--- src/rtl/sequence_serializer.sv ---
`default_nettype none
// sequence_serializer: parallel-to-serial front end for the sequence detector.
// One-word holding buffer allows gapless streaming; outputs are registered.
// Revision: 1.0
module sequence_serializer #(
  parameter int DATA_WIDTH = 8,
  parameter bit MSB_FIRST  = 1'b1,
  parameter bit IDLE_BIT   = 1'b0
) (
  input  logic                  clk,
  input  logic                  reset,
  input  logic [DATA_WIDTH-1:0] data_in,
  input  logic                  data_valid,
  output logic                  data_ready,
  output logic                  sequence_out,
  output logic                  bit_valid,
  output logic                  word_done,
  output logic                  busy
);

  localparam int CW = $clog2(DATA_WIDTH);
  localparam logic [CW-1:0] LAST_BIT = CW'(DATA_WIDTH - 1);

  logic [DATA_WIDTH-1:0] shift_reg, shift_next;
  logic [DATA_WIDTH-1:0] hold_reg, hold_next;
  logic [DATA_WIDTH-1:0] shifted;
  logic [CW-1:0]         bit_cnt, cnt_next;
  logic                  shift_active, active_next;
  logic                  hold_full, hold_full_next;
  logic                  accept;
  logic                  at_last;
  logic                  shifter_free;
  logic                  out_bit;
  logic                  seq_q, bit_valid_q, word_done_q;

  assign data_ready   = reset & ~hold_full;
  assign accept       = data_valid & data_ready;
  assign at_last      = shift_active & (bit_cnt == LAST_BIT);
  assign shifter_free = ~shift_active | at_last;
  assign busy         = shift_active | hold_full;

  // The output end of the shifter is the MSB or LSB depending on bit order.
  assign out_bit = MSB_FIRST ? shift_reg[DATA_WIDTH-1] : shift_reg[0];
  assign shifted = MSB_FIRST ? {shift_reg[DATA_WIDTH-2:0], 1'b0}
                             : {1'b0, shift_reg[DATA_WIDTH-1:1]};

  always_comb begin
    shift_next     = shift_reg;
    cnt_next       = bit_cnt;
    active_next    = shift_active;
    hold_next      = hold_reg;
    hold_full_next = hold_full;

    if (shifter_free) begin
      // Held word has priority; data_ready is low whenever it is present.
      if (hold_full) begin
        shift_next     = hold_reg;
        cnt_next       = '0;
        active_next    = 1'b1;
        hold_full_next = 1'b0;
      end else if (accept) begin
        shift_next  = data_in;
        cnt_next    = '0;
        active_next = 1'b1;
      end else begin
        cnt_next    = '0;
        active_next = 1'b0;
      end
    end else begin
      shift_next = shifted;
      cnt_next   = bit_cnt + 1'b1;
      if (accept) begin
        hold_next      = data_in;
        hold_full_next = 1'b1;
      end
    end
  end

  always_ff @(posedge clk or negedge reset) begin
    if (!reset) begin
      shift_reg    <= '0;
      hold_reg     <= '0;
      bit_cnt      <= '0;
      shift_active <= 1'b0;
      hold_full    <= 1'b0;
    end else begin
      shift_reg    <= shift_next;
      hold_reg     <= hold_next;
      bit_cnt      <= cnt_next;
      shift_active <= active_next;
      hold_full    <= hold_full_next;
    end
  end

  // Output stage shows the bit selected by the shifter state before this edge.
  always_ff @(posedge clk or negedge reset) begin
    if (!reset) begin
      seq_q       <= IDLE_BIT;
      bit_valid_q <= 1'b0;
      word_done_q <= 1'b0;
    end else begin
      seq_q       <= shift_active ? out_bit : IDLE_BIT;
      bit_valid_q <= shift_active;
      word_done_q <= at_last;
    end
  end

  assign sequence_out = seq_q;
  assign bit_valid    = bit_valid_q;
  assign word_done    = word_done_q;

endmodule
`default_nettype wire

--- config.mk ---
export PLATFORM = asap7
export DESIGN_NAME = sequence_serializer
export DESIGN_NICKNAME = d
export VERILOG_FILES = /design/src/rtl/sequence_serializer.sv
export SDC_FILE = /design/constraint.sdc
export NUM_CORES = 1
export LEC_CHECK = 0
export BUFFER_PORTS_ARGS = -buffer_cell BUFx2_ASAP7_75t_R
export CAP_MARGIN = 0
export CORE_ASPECT_RATIO = 1.2
export CORE_MARGIN = 1
export CORE_UTILIZATION = 30
export CORNER = BC
export CTS_CLUSTER_DIAMETER = 5
export DETAILED_ROUTE_END_ITERATION = 8
export SYNTH_ARGS = -nofsm -noshare
export SYNTH_HDL_FRONTEND = slang
export SYNTH_SLANG_ARGS = --single-unit
--- constraint.sdc ---
# times in ps, capacitances in fF
create_clock -name clk -period 370 [get_ports clk]
set_input_delay 37 -clock clk [delete_from_list [all_inputs] [get_ports clk]]
set_output_delay 37 -clock clk [all_outputs]
set_load 10 [all_outputs]
== Yosys cells after proc, flatten, opt, wreduce, memory -nomap -nowiden ==
Index checks and enable logic that the tools add are counted.

* Flip-flop bits (word level): 24
* Output and inout bits: 5
* Logic and storage cells: 30
* Input port bits: 11

* Mux-type cells: 9
* Reductions and logical operators: 2
* Add/sub/neg operators: 1
* Eq/ne operators: 2
* Bitwise gates (word level): 8

{| class="wikitable"
|+ Operator list
! cell !! number
|-
| 8-bit two-way mux || 3
|-
| 1-bit two-way mux || 5
|-
| 3-bit by 1-bit adder with 3-bit output (second input constant) || 1
|-
| 1-bit AND || 3
|-
| 3-bit equality test (second input constant) || 1
|-
| 3-bit two-way mux || 1
|-
| 3-bit != test (second input constant) || 1
|-
| 1-bit inverter || 3
|-
| 1-bit OR || 2
|-
| 2-bit AND reduction || 1
|-
| 2-bit nonzero test || 1
|}

== Depth between registers and ports, before layout ==
Gate-level depths: netlist (run 1).

* Word-level depth: 6
* Depth in mapped cells: 5
* Gate-level depth less buffers: 3

== Least setup slack after synthesis (run 1) ==
OpenSTA, ideal clock, no wires.

* Path type: register -> output
* From: reg hold_full
* To: out busy
* Buffers on the path: 2
* Stages on the path, launching flop included: 4
* Path slack: 214.7 ps
* Data required time: 333.0 ps
* Arrival: 118.3 ps
* Path through: DFFASRHQNx1 BUFx3 BUFx2 NAND2x1

* Word-level cells in the longest chain between the ends: 1

{| class="wikitable"
|+ Ends and longest elaborated chain
! element !! line !! text
|-
| from (decl) || 29 || <nowiki>logic hold_full, hold_full_next;</nowiki>
|-
| from (signal assigned) || 91 || <nowiki>hold_full <= hold_full_next;</nowiki>
|-
| 1-bit OR || 40 || <nowiki>assign busy = shift_active | hold_full;</nowiki>
|-
| to (decl) || 18 || <nowiki>output logic busy</nowiki>
|}

Every way passes these cells.

== Final worst setup path (run 1) ==
* From: reg hold_full
* To: out data_ready

* Word-level cells in the longest chain between the ends: 2

{| class="wikitable"
|+ Ends and longest elaborated chain
! element !! line !! text
|-
| 1-bit inverter || 36 || <nowiki>assign data_ready = reset & ~hold_full;</nowiki>
|-
| 1-bit AND || 36 ||
|-
| to (decl) || 14 || <nowiki>output logic data_ready,</nowiki>
|}

Every way passes these cells.

==> out/metrics.json, run 1 <==
{
  "status": "complete, no violations",
  "critical_path.top_delay_family": "buffers and inverters",
  "globalRoute.totalOverflow": 0,
  "post-synth-top-count-cell": "DFFASRHQNx1",
  "criticalPathCategory": "reg -> out",
  "clock_sinks": 24,
  "maxCapViolations": 0,
  "final_instance_count_without_filler_cells": 232,
  "worstSetupStartpoint": "hold_full$_DFFE_PN0P_",
  "worst_hold_path_type": "in -> async",
  "yosysTopAreaCellShare_pct": 45.05,
  "cts.htree.levels": 1,
  "drive_above_1_share_pct": 27.98,
  "initialDrtViolationCount": 32,
  "post-place-ws_ps": 164.5,
  "clock.fmax_ghz": 4.739,
  "die_h_um": 10.99,
  "postSynthRegisterBits": 24,
  "setup-violations-final": 0,
  "drt_first_pass_iters": 2,
  "worst_slack_ps": 159.0,
  "worstPathBufferInverterCount": 2,
  "setup_tns_ps": 0,
  "crit_path_cell_trace": "BUFx3 -> AND2x2 -> BUFx2",
  "design.die.area_um2": 104.3,
  "arrival_ps": 174,
  "nets": 181,
  "fp-row-count": 32,
  "worst_clock_skew_ps": 2.832,
  "grt_start_max_net_pins": 29,
  "cts-root-buf": "BUFx2",
  "clkTransAtPathRegs_ps": 28,
  "route.detailed.drc": 0,
  "worst_pin_slew_ps": 118.0,
  "dp.final_hpwl_um": 237.1,
  "vias_per_cell": 5.332,
  "worstSetupEndpointType": "output port",
  "drv_slew": 0,
  "crit_path_top_delay_cell": "DFFASRHQNx1",
  "synth_top_cells_by_area": "DFFASRHQNx1 (45%), AO211x2 (8.1%), AO31x2 (8.1%), AND2x2 (5.2%), AND4x1 (4.5%)",
  "fill_cells": 335,
  "post-synth-top-area-cell": "DFFASRHQNx1",
  "min_period_ps": 211.0,
  "clkLatencyLatePin_ps": 35,
  "grtUsageTotal_pct": 3.990,
  "timing.slew.headroom_pct": 63.12,
  "start_util_pct": 31.36,
  "groute.layer.m2.usage_pct": 9.005,
  "first_global_vias": 1194,
  "grt.m3_usage_pct": 7.801,
  "final_hold_violations": 0,
  "flow.area_growth_from_synthesis_pct": 17.69,
  "critical_path_source_type": "register",
  "synthesis.area_um2": 20.19,
  "p_sw_uw": 207.4,
  "cellPowerDensity_nw_per_um2": 21030,
  "vdd.ir_drop.worst_mv": 3.125,
  "num_vias": 1237,
  "ctsHoldBuffers": 0,
  "grt_pass1_wl_um": 530,
  "max_stage_delay_ps": 50,
  "grt_busiest_layer": "M2",
  "synthDistinctLibCells": 20,
  "avgRoutedWirePerCell_um": 1.371,
  "p_clk_share_pct": 7.8,
  "place_inst": 229,
  "fp.dieW_um": 9.489,
  "power_switching_share_pct": 41.50,
  "synth_common_cells": "DFFASRHQNx1 (24), INVx1 (21), AND2x2 (12)",
  "cts_buffer_depth": 2,
  "ioPinCount": 16,
  "area.sequential_um2": 9.098,
  "seq_power_share_pct": 36.6,
  "core_area_um2": 64.39,
  "yosys_warnings": 1,
  "post_cts.repair.setup_buffers": 0,
  "gp_congestion": 0.4881,
  "r2r_start": "bit_cnt[0]$_DFF_PN0_",
  "syn-mean-instance-area_um2": 0.1507,
  "final_min_period_over_clock_period_pct": 57.03,
  "p_leak_nw": 10.09,
  "ys.flop_type": "DFFASRHQNx1",
  "grtUsagem4_pct": 1.273,
  "power.internal_uw": 292.3,
  "design_area_um2": 23.77,
  "multi_input_comb_area_um2": 9.433,
  "cts_repair_resize_count": 0,
  "grt_setup_unrepaired": "no",
  "ys_async_sr_fraction_pct": 100.0,
  "whs_ps": 10.56,
  "placedInstanceArea_um2": 23.55,
  "seq_area_frac_synth_pct": 45.05,
  "cts_tree": "done",
  "p_total_uw": 499.7,
  "ant_nets": 0,
  "utilization_pct": 36.91,
  "finalWirelength_um": 318,
  "post_synth_inst_count": 134,
  "tritoncts_buffer_count": 3,
  "critPathMaxFanout": 25,
  "antennaDiodeCount": 0,
  "required_ps": 333,
  "share_comb_of_total_power_pct": 55.6,
  "io_buffers": 15
}
final timing paths:
check | end | slack [ps] | depth (start not counted)
min in group clk | hold_reg[3]$_DFFE_PN0P_ | 21 | 3
setup reg to reg | shift_reg[0]$_DFFE_PN0P_ | 159 | 3
hold reg to reg | sequence_out$_DFF_PN0_ | 37 | 1
setup / recovery | data_ready | 159 | 3
hold / removal | hold_reg[0]$_DFFE_PN0P_ | 11 | 1
max in group asynchronous | hold_reg[3]$_DFFE_PN0P_ | 338 | 1
power by group through the flow:
stage	Clock (mW)	Sequential, mW	Combinational [mW]
detailed placement	0	0.186	0.279
finish	0.0390	0.183	0.278
floorplan	0	0.183	0.263
global placement	0	0.186	0.278
CTS	0.0397	0.183	0.279
global route	0.0430	0.186	0.290
final cells by class:
cell class	count	share of cell area, %
clock buffer	3	0.9202
tap	64	7.853
timing repair buffer	16	4.969
multi-input combinational	80	39.69
inverter	21	3.865
sequential	24	38.28
tie	24	4.417
cell usage in the layout (no fill, tap or decap):
cell type,synthesis,layout
NOR2x1,10,10
AO211x2,7,7
DFFASRHQNx1,24,24
NAND2x2,1,1
NAND3x1,1,1
AO21x1,7,7
XOR2x2,1,1
BUFx2,4,18
BUFx3,3,1
AND2x2,12,12
INVx1,21,21
AND4x1,9,9
NAND2x1,4,4
TIEHIx1,1,24
AO31x2,7,7
OAI21x1,1,1
AOI21x1,1,1
AND3x1,9,9
OR3x1,10,10
cells by family (layout without fill, tap and decap cells):
group | count (synthesis) | in the layout | share of synthesized area (%)
XOR/XNOR | 1 | 1 | 0.7942
buffers and inverters | 29 | 40 | 8.014
AO/OA/AOI/OAI | 23 | 23 | 20.36
other | 1 | 24 | 0.2166
AND/OR/NAND/NOR | 56 | 56 | 25.56
flip-flops | 24 | 24 | 45.05
layer usage:
metal | wire [µm] | part of all wire [%]
M2 | 132 | 42
M3 | 152 | 48
M4 | 23 | 7.2
M5 | 10 | 3.1
M6 | 0 | 0
M7 | 0 | 0
Note: power is estimated with default switching activity, not from simulation.
==> run 2: changes to the inputs <==
==> constraint.sdc (replaced) <==
# times in ps, capacitances in fF
create_clock -name clk -period 210 [get_ports clk]
set_input_delay 21 -clock clk [delete_from_list [all_inputs] [get_ports clk]]
set_output_delay 21 -clock clk [all_outputs]
set_load 10 [all_outputs]
==> run 2 against run 1 <==
Net effect: register-to-register slack got worse by 130 ps; worst hold slack got worse by 7.5 ps; power rose by 80%; flip-flop and latch count did not move; die area did not move; clock power rose by 75%; clock skew barely moved; critical path type unchanged; largest cell class unchanged.
==> out/metrics.json, run 2 (same netlist as run 1, synthesis figures left out) <==
{
  "p_clk_share": {"value": 7.6, "unit": "%", "change": "-0.2 points"},
  "grt_setup_unrepaired": "no",
  "cts.htree.levels": {"value": 1, "change": "unchanged"},
  "worst_clock_skew": {"value": 2.870, "unit": "ps", "change": "+0.03821 ps"},
  "power.internal": {"value": 529.0, "unit": "µW", "change": "+81%"},
  "ctsHoldBuffers": {"value": 0, "change": "unchanged"},
  "final_cell_mix": "DFFASRHQNx1 (24), TIEHIx1 (24), INVx1 (21), BUFx2 (18), AND2x2 (12)",
  "worstSetupEndpointType": "output port",
  "status": "complete, no violations",
  "fp-row-count": {"value": 32, "change": "unchanged"},
  "initialDrtViolationCount": {"value": 33, "change": "+3.1%"},
  "fill_cells": {"value": 333, "change": "-0.60%"},
  "cts_repair_resize_count": {"value": 0, "change": "unchanged"},
  "p_leak": {"value": 10.74, "unit": "nW", "change": "+6.5%"},
  "grtUsageTotal": {"value": 4.140, "unit": "%", "change": "+0.15 points"},
  "ioPinCount": {"value": 16, "change": "unchanged"},
  "clock_sinks": {"value": 24, "change": "unchanged"},
  "core_area": {"value": 64.39, "unit": "µm²", "change": "unchanged"},
  "drive_above_1_share": {"value": 30.06, "unit": "%", "change": "+2.1 points"},
  "io_buffers": {"value": 15, "change": "unchanged"},
  "vdd.ir_drop.worst": {"value": 4.665, "unit": "mV", "change": "+49%"},
  "timing.slew.headroom": {"value": 77.70, "unit": "%", "change": "+15 points"},
  "dp.final_hpwl": {"value": 253, "unit": "µm", "change": "+6.7%"},
  "arrival": {"value": 161, "unit": "ps", "change": "-13 ps"},
  "setup-violations-final": {"value": 0, "change": "unchanged"},
  "antennaDiodeCount": {"value": 0, "change": "unchanged"},
  "start_util": {"value": 31.36, "unit": "%", "change": "unchanged"},
  "p_sw": {"value": 368.1, "unit": "µW", "change": "+77%"},
  "route.detailed.drc": {"value": 0, "change": "unchanged"},
  "critical_path_source_type": "register",
  "nets": {"value": 186, "change": "+2.8%"},
  "required": {"value": 189, "unit": "ps", "change": "-144 ps"},
  "grt_pass1_wl": {"value": 548, "unit": "µm", "change": "+3.4%"},
  "place_inst": {"value": 234, "change": "+2.2%"},
  "maxCapViolations": {"value": 0, "change": "unchanged"},
  "final_instance_count_without_filler_cells": {"value": 237, "change": "+2.2%"},
  "globalRoute.totalOverflow": {"value": 0, "change": "unchanged"},
  "finalWirelength": {"value": 330, "unit": "µm", "change": "+3.8%"},
  "cts-root-buf": "BUFx2",
  "setup_tns": {"value": 0, "unit": "ps", "change": "unchanged"},
  "r2r_start": "shift_active$_DFFE_PN0P_",
  "share_comb_of_total_power": {"value": 56.4, "unit": "%", "change": "+0.8 points"},
  "cellPowerDensity": {"value": 36970, "unit": "nW/µm²", "change": "+76%"},
  "fp.dieW": {"value": 9.489, "unit": "µm", "change": "unchanged"},
  "whs": {"value": 3.043, "unit": "ps", "change": "-7.519 ps"},
  "clkTransAtPathRegs": {"value": 28, "unit": "ps", "change": "about the same"},
  "final_min_period_over_clock_period_pct": 86.71,
  "ant_nets": {"value": 0, "change": "unchanged"},
  "grt_start_max_net_pins": {"value": 27, "change": "-6.9%"},
  "clkLatencyLatePin": {"value": 36, "unit": "ps", "change": "about the same"},
  "first_global_vias": {"value": 1243, "change": "+4.1%"},
  "wl_m4": {"value": 22, "unit": "µm", "change": "-4.3%"},
  "gp_congestion": {"value": 0.4918, "change": "+0.76%"},
  "criticalPathCategory": "reg -> out",
  "critical_path.reg2reg.endpoint": "shift_reg[0]$_DFFE_PN0P_",
  "num_vias": {"value": 1267, "change": "+2.4%"},
  "drt_first_pass_iters": {"value": 2, "change": "unchanged"},
  "power_switching_share": {"value": 41.03, "unit": "%", "change": "-0.47 points"},
  "m3_wirelength": {"value": 160, "unit": "µm", "change": "+5.3%"},
  "min_period_ps": 182.1,
  "flow.area_growth_from_synthesis_pct": 20.15,
  "final_hold_violations": {"value": 0, "change": "unchanged"},
  "vias_per_cell": {"value": 5.346, "change": "+0.26%"},
  "tritoncts_buffer_count": {"value": 3, "change": "unchanged"},
  "area.sequential": {"value": 9.098, "unit": "µm²", "change": "unchanged"},
  "reg2regPathDepth": {"value": 3, "change": "unchanged"},
  "design.die.area": {"value": 104.3, "unit": "µm²", "change": "unchanged"},
  "worst_hold_path_type": "in -> async",
  "post_cts.repair.setup_buffers": {"value": 0, "change": "unchanged"},
  "avgRoutedWirePerCell": {"value": 1.392, "unit": "µm", "change": "+1.6%"},
  "clock.fmax_ghz": 5.492,
  "r2r_setup_slack": {"value": 32, "unit": "ps", "change": "-127 ps"},
  "die_h": {"value": 10.99, "unit": "µm", "change": "unchanged"},
  "cts_buffer_depth": {"value": 2, "change": "unchanged"},
  "drv_slew": {"value": 0, "change": "unchanged"},
  "cts_tree": "done",
  "multi_input_comb_area": {"value": 9.433, "unit": "µm²", "change": "unchanged"},
  "wl_m2": {"value": 136, "unit": "µm", "change": "+3.0%"},
  "seq_power_share": {"value": 36.0, "unit": "%", "change": "-0.6 points"},
  "worst_pin_slew": {"value": 71.37, "unit": "ps", "change": "-46.64 ps"},
  "critPathMaxFanout": {"value": 25, "change": "unchanged"}
}
==> run 2: cell count changes in the layout (fill, tap and decap cells not counted), sizes merged <==
| cell | previous run | this run |
|---|---|---|
| BUF | 19 | 24 |
==> run 2: how the worst max path moves through the flow <==
stage / slack [ps] / to / from / depth (start not counted)
after global routing: 23 / data_ready / hold_full$_DFFE_PN0P_ / 3
after global placement: 38 / shift_reg[0]$_DFFE_PN0P_ / bit_cnt[0]$_DFF_PN0_ / 3
after detailed placement: 35 / shift_reg[0]$_DFFE_PN0P_ / shift_active$_DFFE_PN0P_ / 3
after floorplan: 57 / shift_reg[0]$_DFFE_PN0P_ / bit_cnt[0]$_DFF_PN0_ / 4
final: 28 / data_ready / hold_full$_DFFE_PN0P_ / 3
after CTS: 26 / data_ready / hold_full$_DFFE_PN0P_ / 3
==> run 2: critical path, cell delays in order (launching register included) <==
cell	delay, ps
DFFASRHQNx1	52
BUFx6f	25
AND2x2	20
BUFx2	25
==> run 2: routing by layer <==
| metal | vias to the layer above | track usage (%) | share of wire (%) |
|---|---|---|---|
| M7 | - | 0 | 0 |
| M6 | 0 | 0 | 0 |
| M5 | 0 | 1.679 | 3.6 |
| M4 | 12 | 1.273 | 6.7 |
| M3 | 50 | 8.452 | 48 |
| M2 | 704 | 8.778 | 41 |
| M1 | 501 | - | - |
==> run 2: stage by stage <==
step	total power [mW]	setup WS (ps)	util [%]	area, µm²
2_1_floorplan	0.7848	57.12	-	21.20
4_1_cts	0.9039	25.67	37.68	24.26
3_5_place_dp	0.8367	35.17	37.34	24.04
6_report	0.8970	27.92	37.68	24.26
3_3_place_gp	0.8351	37.64	37.34	24.04
5_1_grt	0.9305	22.56	37.68	24.26
==> run 2: power groups by stage <==
stage,clock (mW),sequential (mW),combinational (mW)
floorplan,0,0.322,0.463
global placement,0,0.328,0.507
detailed placement,0,0.330,0.507
CTS,0.0714,0.324,0.509
global route,0.0745,0.327,0.529
finish,0.0684,0.323,0.506
==> run 2: final cells by class <==
class | instances | share of cell area [%]
multi-input combinational | 80 | 38.88
sequential | 24 | 37.50
tap | 64 | 7.692
timing repair buffer | 21 | 6.911
tie | 24 | 4.327
inverter | 21 | 3.786
clock buffer | 3 | 0.9014
==> run 3: changes to the inputs <==
==> constraint.sdc (replaced) <==
# times in ps, capacitances in fF
create_clock -name clk -period 150 [get_ports clk]
set_input_delay 15 -clock clk [delete_from_list [all_inputs] [get_ports clk]]
set_output_delay 15 -clock clk [all_outputs]
set_load 10 [all_outputs]
==> run 3 against run 2 <==
Net effect: global-route usage up 0.52 points; sequential power up 36%; combinational power up 76%.
==> out/metrics.json, run 3 (same netlist as run 1, synthesis figures left out) <==
{
  "clock.fmax_ghz": 6.695,
  "die_h": {"value": 10.99, "unit": "µm", "change": "unchanged"},
  "tritoncts_buffer_count": {"value": 3, "change": "unchanged"},
  "design.die.area": {"value": 104.3, "unit": "µm²", "change": "unchanged"},
  "gp_congestion": {"value": 0.4835, "change": "-1.7%"},
  "min_delay_path_depth": 3,
  "fp.dieW": {"value": 9.489, "unit": "µm", "change": "unchanged"},
  "final_min_period_over_clock_period_pct": 99.57,
  "final_cell_mix": "BUFx2 (25), DFFASRHQNx1 (24), TIEHIx1 (24), INVx1 (19), BUFx3 (15)",
  "grtUsageTotal": {"value": 4.656, "unit": "%", "change": "+0.52 points"},
  "setup-violations-final": {"value": 0, "change": "unchanged"},
  "required": {"value": 135, "unit": "ps", "change": "-54 ps"},
  "ant_nets": {"value": 0, "change": "unchanged"},
  "arrival": {"value": 134, "unit": "ps", "change": "-27 ps"},
  "r2r_start": "hold_full$_DFFE_PN0P_",
  "grt_setup_unrepaired": "yes",
  "fp-row-count": {"value": 32, "change": "unchanged"},
  "worst_clock_skew": {"value": 2.988, "unit": "ps", "change": "+0.1184 ps"},
  "grt_pass1_wl": {"value": 611, "unit": "µm", "change": "+11%"},
  "drive_above_1_share": {"value": 41.12, "unit": "%", "change": "+11 points"},
  "io_buffers": {"value": 15, "change": "unchanged"},
  "avgRoutedWirePerCell": {"value": 1.425, "unit": "µm", "change": "+2.4%"},
  "final_hold_violations": {"value": 0, "change": "unchanged"},
  "route.detailed.drc": {"value": 0, "change": "unchanged"},
  "first_global_vias": {"value": 1315, "change": "+5.8%"},
  "worst_hold_path.endpoint": "shift_reg[0]$_DFFE_PN0P_",
  "worstSetupStartpoint": "hold_full$_DFFE_PN0P_",
  "finalWirelength": {"value": 372, "unit": "µm", "change": "+13%"},
  "core_area": {"value": 64.39, "unit": "µm²", "change": "unchanged"},
  "p_leak": {"value": 13.56, "unit": "nW", "change": "+26%"},
  "worst_hold_path_type": "in -> reg",
  "setup_tns": {"value": 0, "unit": "ps", "change": "unchanged"},
  "cellPowerDensity": {"value": 52710, "unit": "nW/µm²", "change": "+43%"},
  "critical_path.reg2reg.endpoint": "hold_reg[0]$_DFFE_PN0P_",
  "min_period_ps": 149.4,
  "cts.htree.levels": {"value": 1, "change": "unchanged"},
  "vias_per_cell": {"value": 5.215, "change": "-2.5%"},
  "drt_first_pass_iters": {"value": 3, "change": "+1"},
  "fill_cells": {"value": 346, "change": "+3.9%"},
  "worst_pin_slew": {"value": 64.50, "unit": "ps", "change": "-6.865 ps"},
  "clkTransAtPathRegs": {"value": 28, "unit": "ps", "change": "about the same"},
  "clock_sinks": {"value": 24, "change": "unchanged"},
  "ioPinCount": {"value": 16, "change": "unchanged"},
  "status": "complete, no violations",
  "min_from": "data_in[0]",
  "cts_tree": "done",
  "layout_commonest_cell": "BUFx2",
  "p_total": {"value": 1.429, "unit": "mW", "change": "+59%"},
  "r2r_setup_slack": {"value": 2, "unit": "ps", "change": "-30 ps"},
  "post-place-ws": {"value": -3.479, "unit": "ps", "change": "-38.64 ps"},
  "critical_path_source_type": "register",
  "flow.area_growth_from_synthesis_pct": 34.30,
  "nets": {"value": 210, "change": "+13%"},
  "start_util": {"value": 31.36, "unit": "%", "change": "unchanged"},
  "cts_buffer_depth": {"value": 2, "change": "unchanged"},
  "grt_start_max_net_pins": {"value": 21, "change": "-22%"},
  "critPathMaxFanout": {"value": 5, "change": "-80%"},
  "vdd.ir_drop.worst": {"value": 7.348, "unit": "mV", "change": "+57%"},
  "reg2regPathDepth": {"value": 5, "change": "+2"},
  "initialDrtViolationCount": {"value": 23, "change": "-30%"},
  "timing.slew.headroom": {"value": 79.84, "unit": "%", "change": "+2.1 points"},
  "drv_slew": {"value": 0, "change": "unchanged"},
  "antennaDiodeCount": {"value": 0, "change": "unchanged"},
  "globalRoute.totalOverflow": {"value": 0, "change": "unchanged"},
  "clkLatencyLatePin": {"value": 36, "unit": "ps", "change": "about the same"},
  "worstSetupEndpointType": "output port",
  "maxCapViolations": {"value": 0, "change": "unchanged"},
  "dp.final_hpwl": {"value": 270.5, "unit": "µm", "change": "+6.9%"},
  "criticalPathCategory": "reg -> out",
  "cts-root-buf": "BUFx2",
  "num_vias": {"value": 1361, "change": "+7.4%"},
  "worst_slack": {"value": 0.6391, "unit": "ps", "change": "-27.28 ps"},
  "utilization": {"value": 42.12, "unit": "%", "change": "+4.4 points"}
}
[run 3: through the flow]
step           instances  area, µm²  hold WS, ps
6_report             261      27.12        8.420
5_1_grt              261      27.12        6.887
4_1_cts              258      26.81        6.913
3_5_place_dp         241      24.83        31.61
3_3_place_gp         241      24.83        31.38
2_1_floorplan        157      21.20       -1.904
[run 3: repair_timing]
item,in CTS,in global routing
endpoints found under the setup margin,17,10
pin swaps,1,2
setup buffers,6,3
hold buffers,9,0
gates cloned,1,0
gates resized for setup,15,2
endpoints found under the hold margin,28,0
[run 3: where the power goes]
part | total, mW | leakage [nW] | internal [mW] | switching, mW
sequential | 0.440 | 2.74 | 0.382 | 0.0581
clock | 0.0979 | 0.130 | 0.0275 | 0.0704
combinational | 0.892 | 10.7 | 0.457 | 0.434
total | 1.43 | 13.6 | 0.866 | 0.563
[run 3: worst max-delay path by stage]
stage	slack [ps]	to
global placement	-0.6	shift_reg[0]$_DFFE_PN0P_
global route	-4	busy
detailed placement	-3	shift_reg[0]$_DFFE_PN0P_
CTS	-1	data_ready
finish	0.6	data_ready
floorplan	-3	shift_reg[0]$_DFFE_PN0P_
[run 3: per-layer routing]
metal | vias up | global-route usage, % | wire, µm
M3 | 48 | 9.811 | 200
M4 | 12 | 1.313 | 22
M1 | 548 | - | -
M2 | 753 | 9.764 | 136
M5 | 0 | 1.719 | 13
M7 | - | 0 | 0
M6 | 0 | 0 | 0
[run 3: area by class of cell]
| cell class | count | area, µm² | share of cell area [%] |
|---|---|---|---|
| tie cells | 24 | 1.050 | 3.871 |
| inverters | 21 | 0.9623 | 3.548 |
| clock buffers | 3 | 0.2187 | 0.8065 |
| multi-input cells | 80 | 9.754 | 35.97 |
| flip-flops and latches | 24 | 9.098 | 33.55 |
| repair buffers | 45 | 4.170 | 15.38 |
| well taps | 64 | 1.866 | 6.882 |
[run 3: worst max-delay path: stages (launching register included)]
cell         delay [ps]
DFFASRHQNx1          49
BUFx6f               18
AND2x4               15
BUFx12f              14
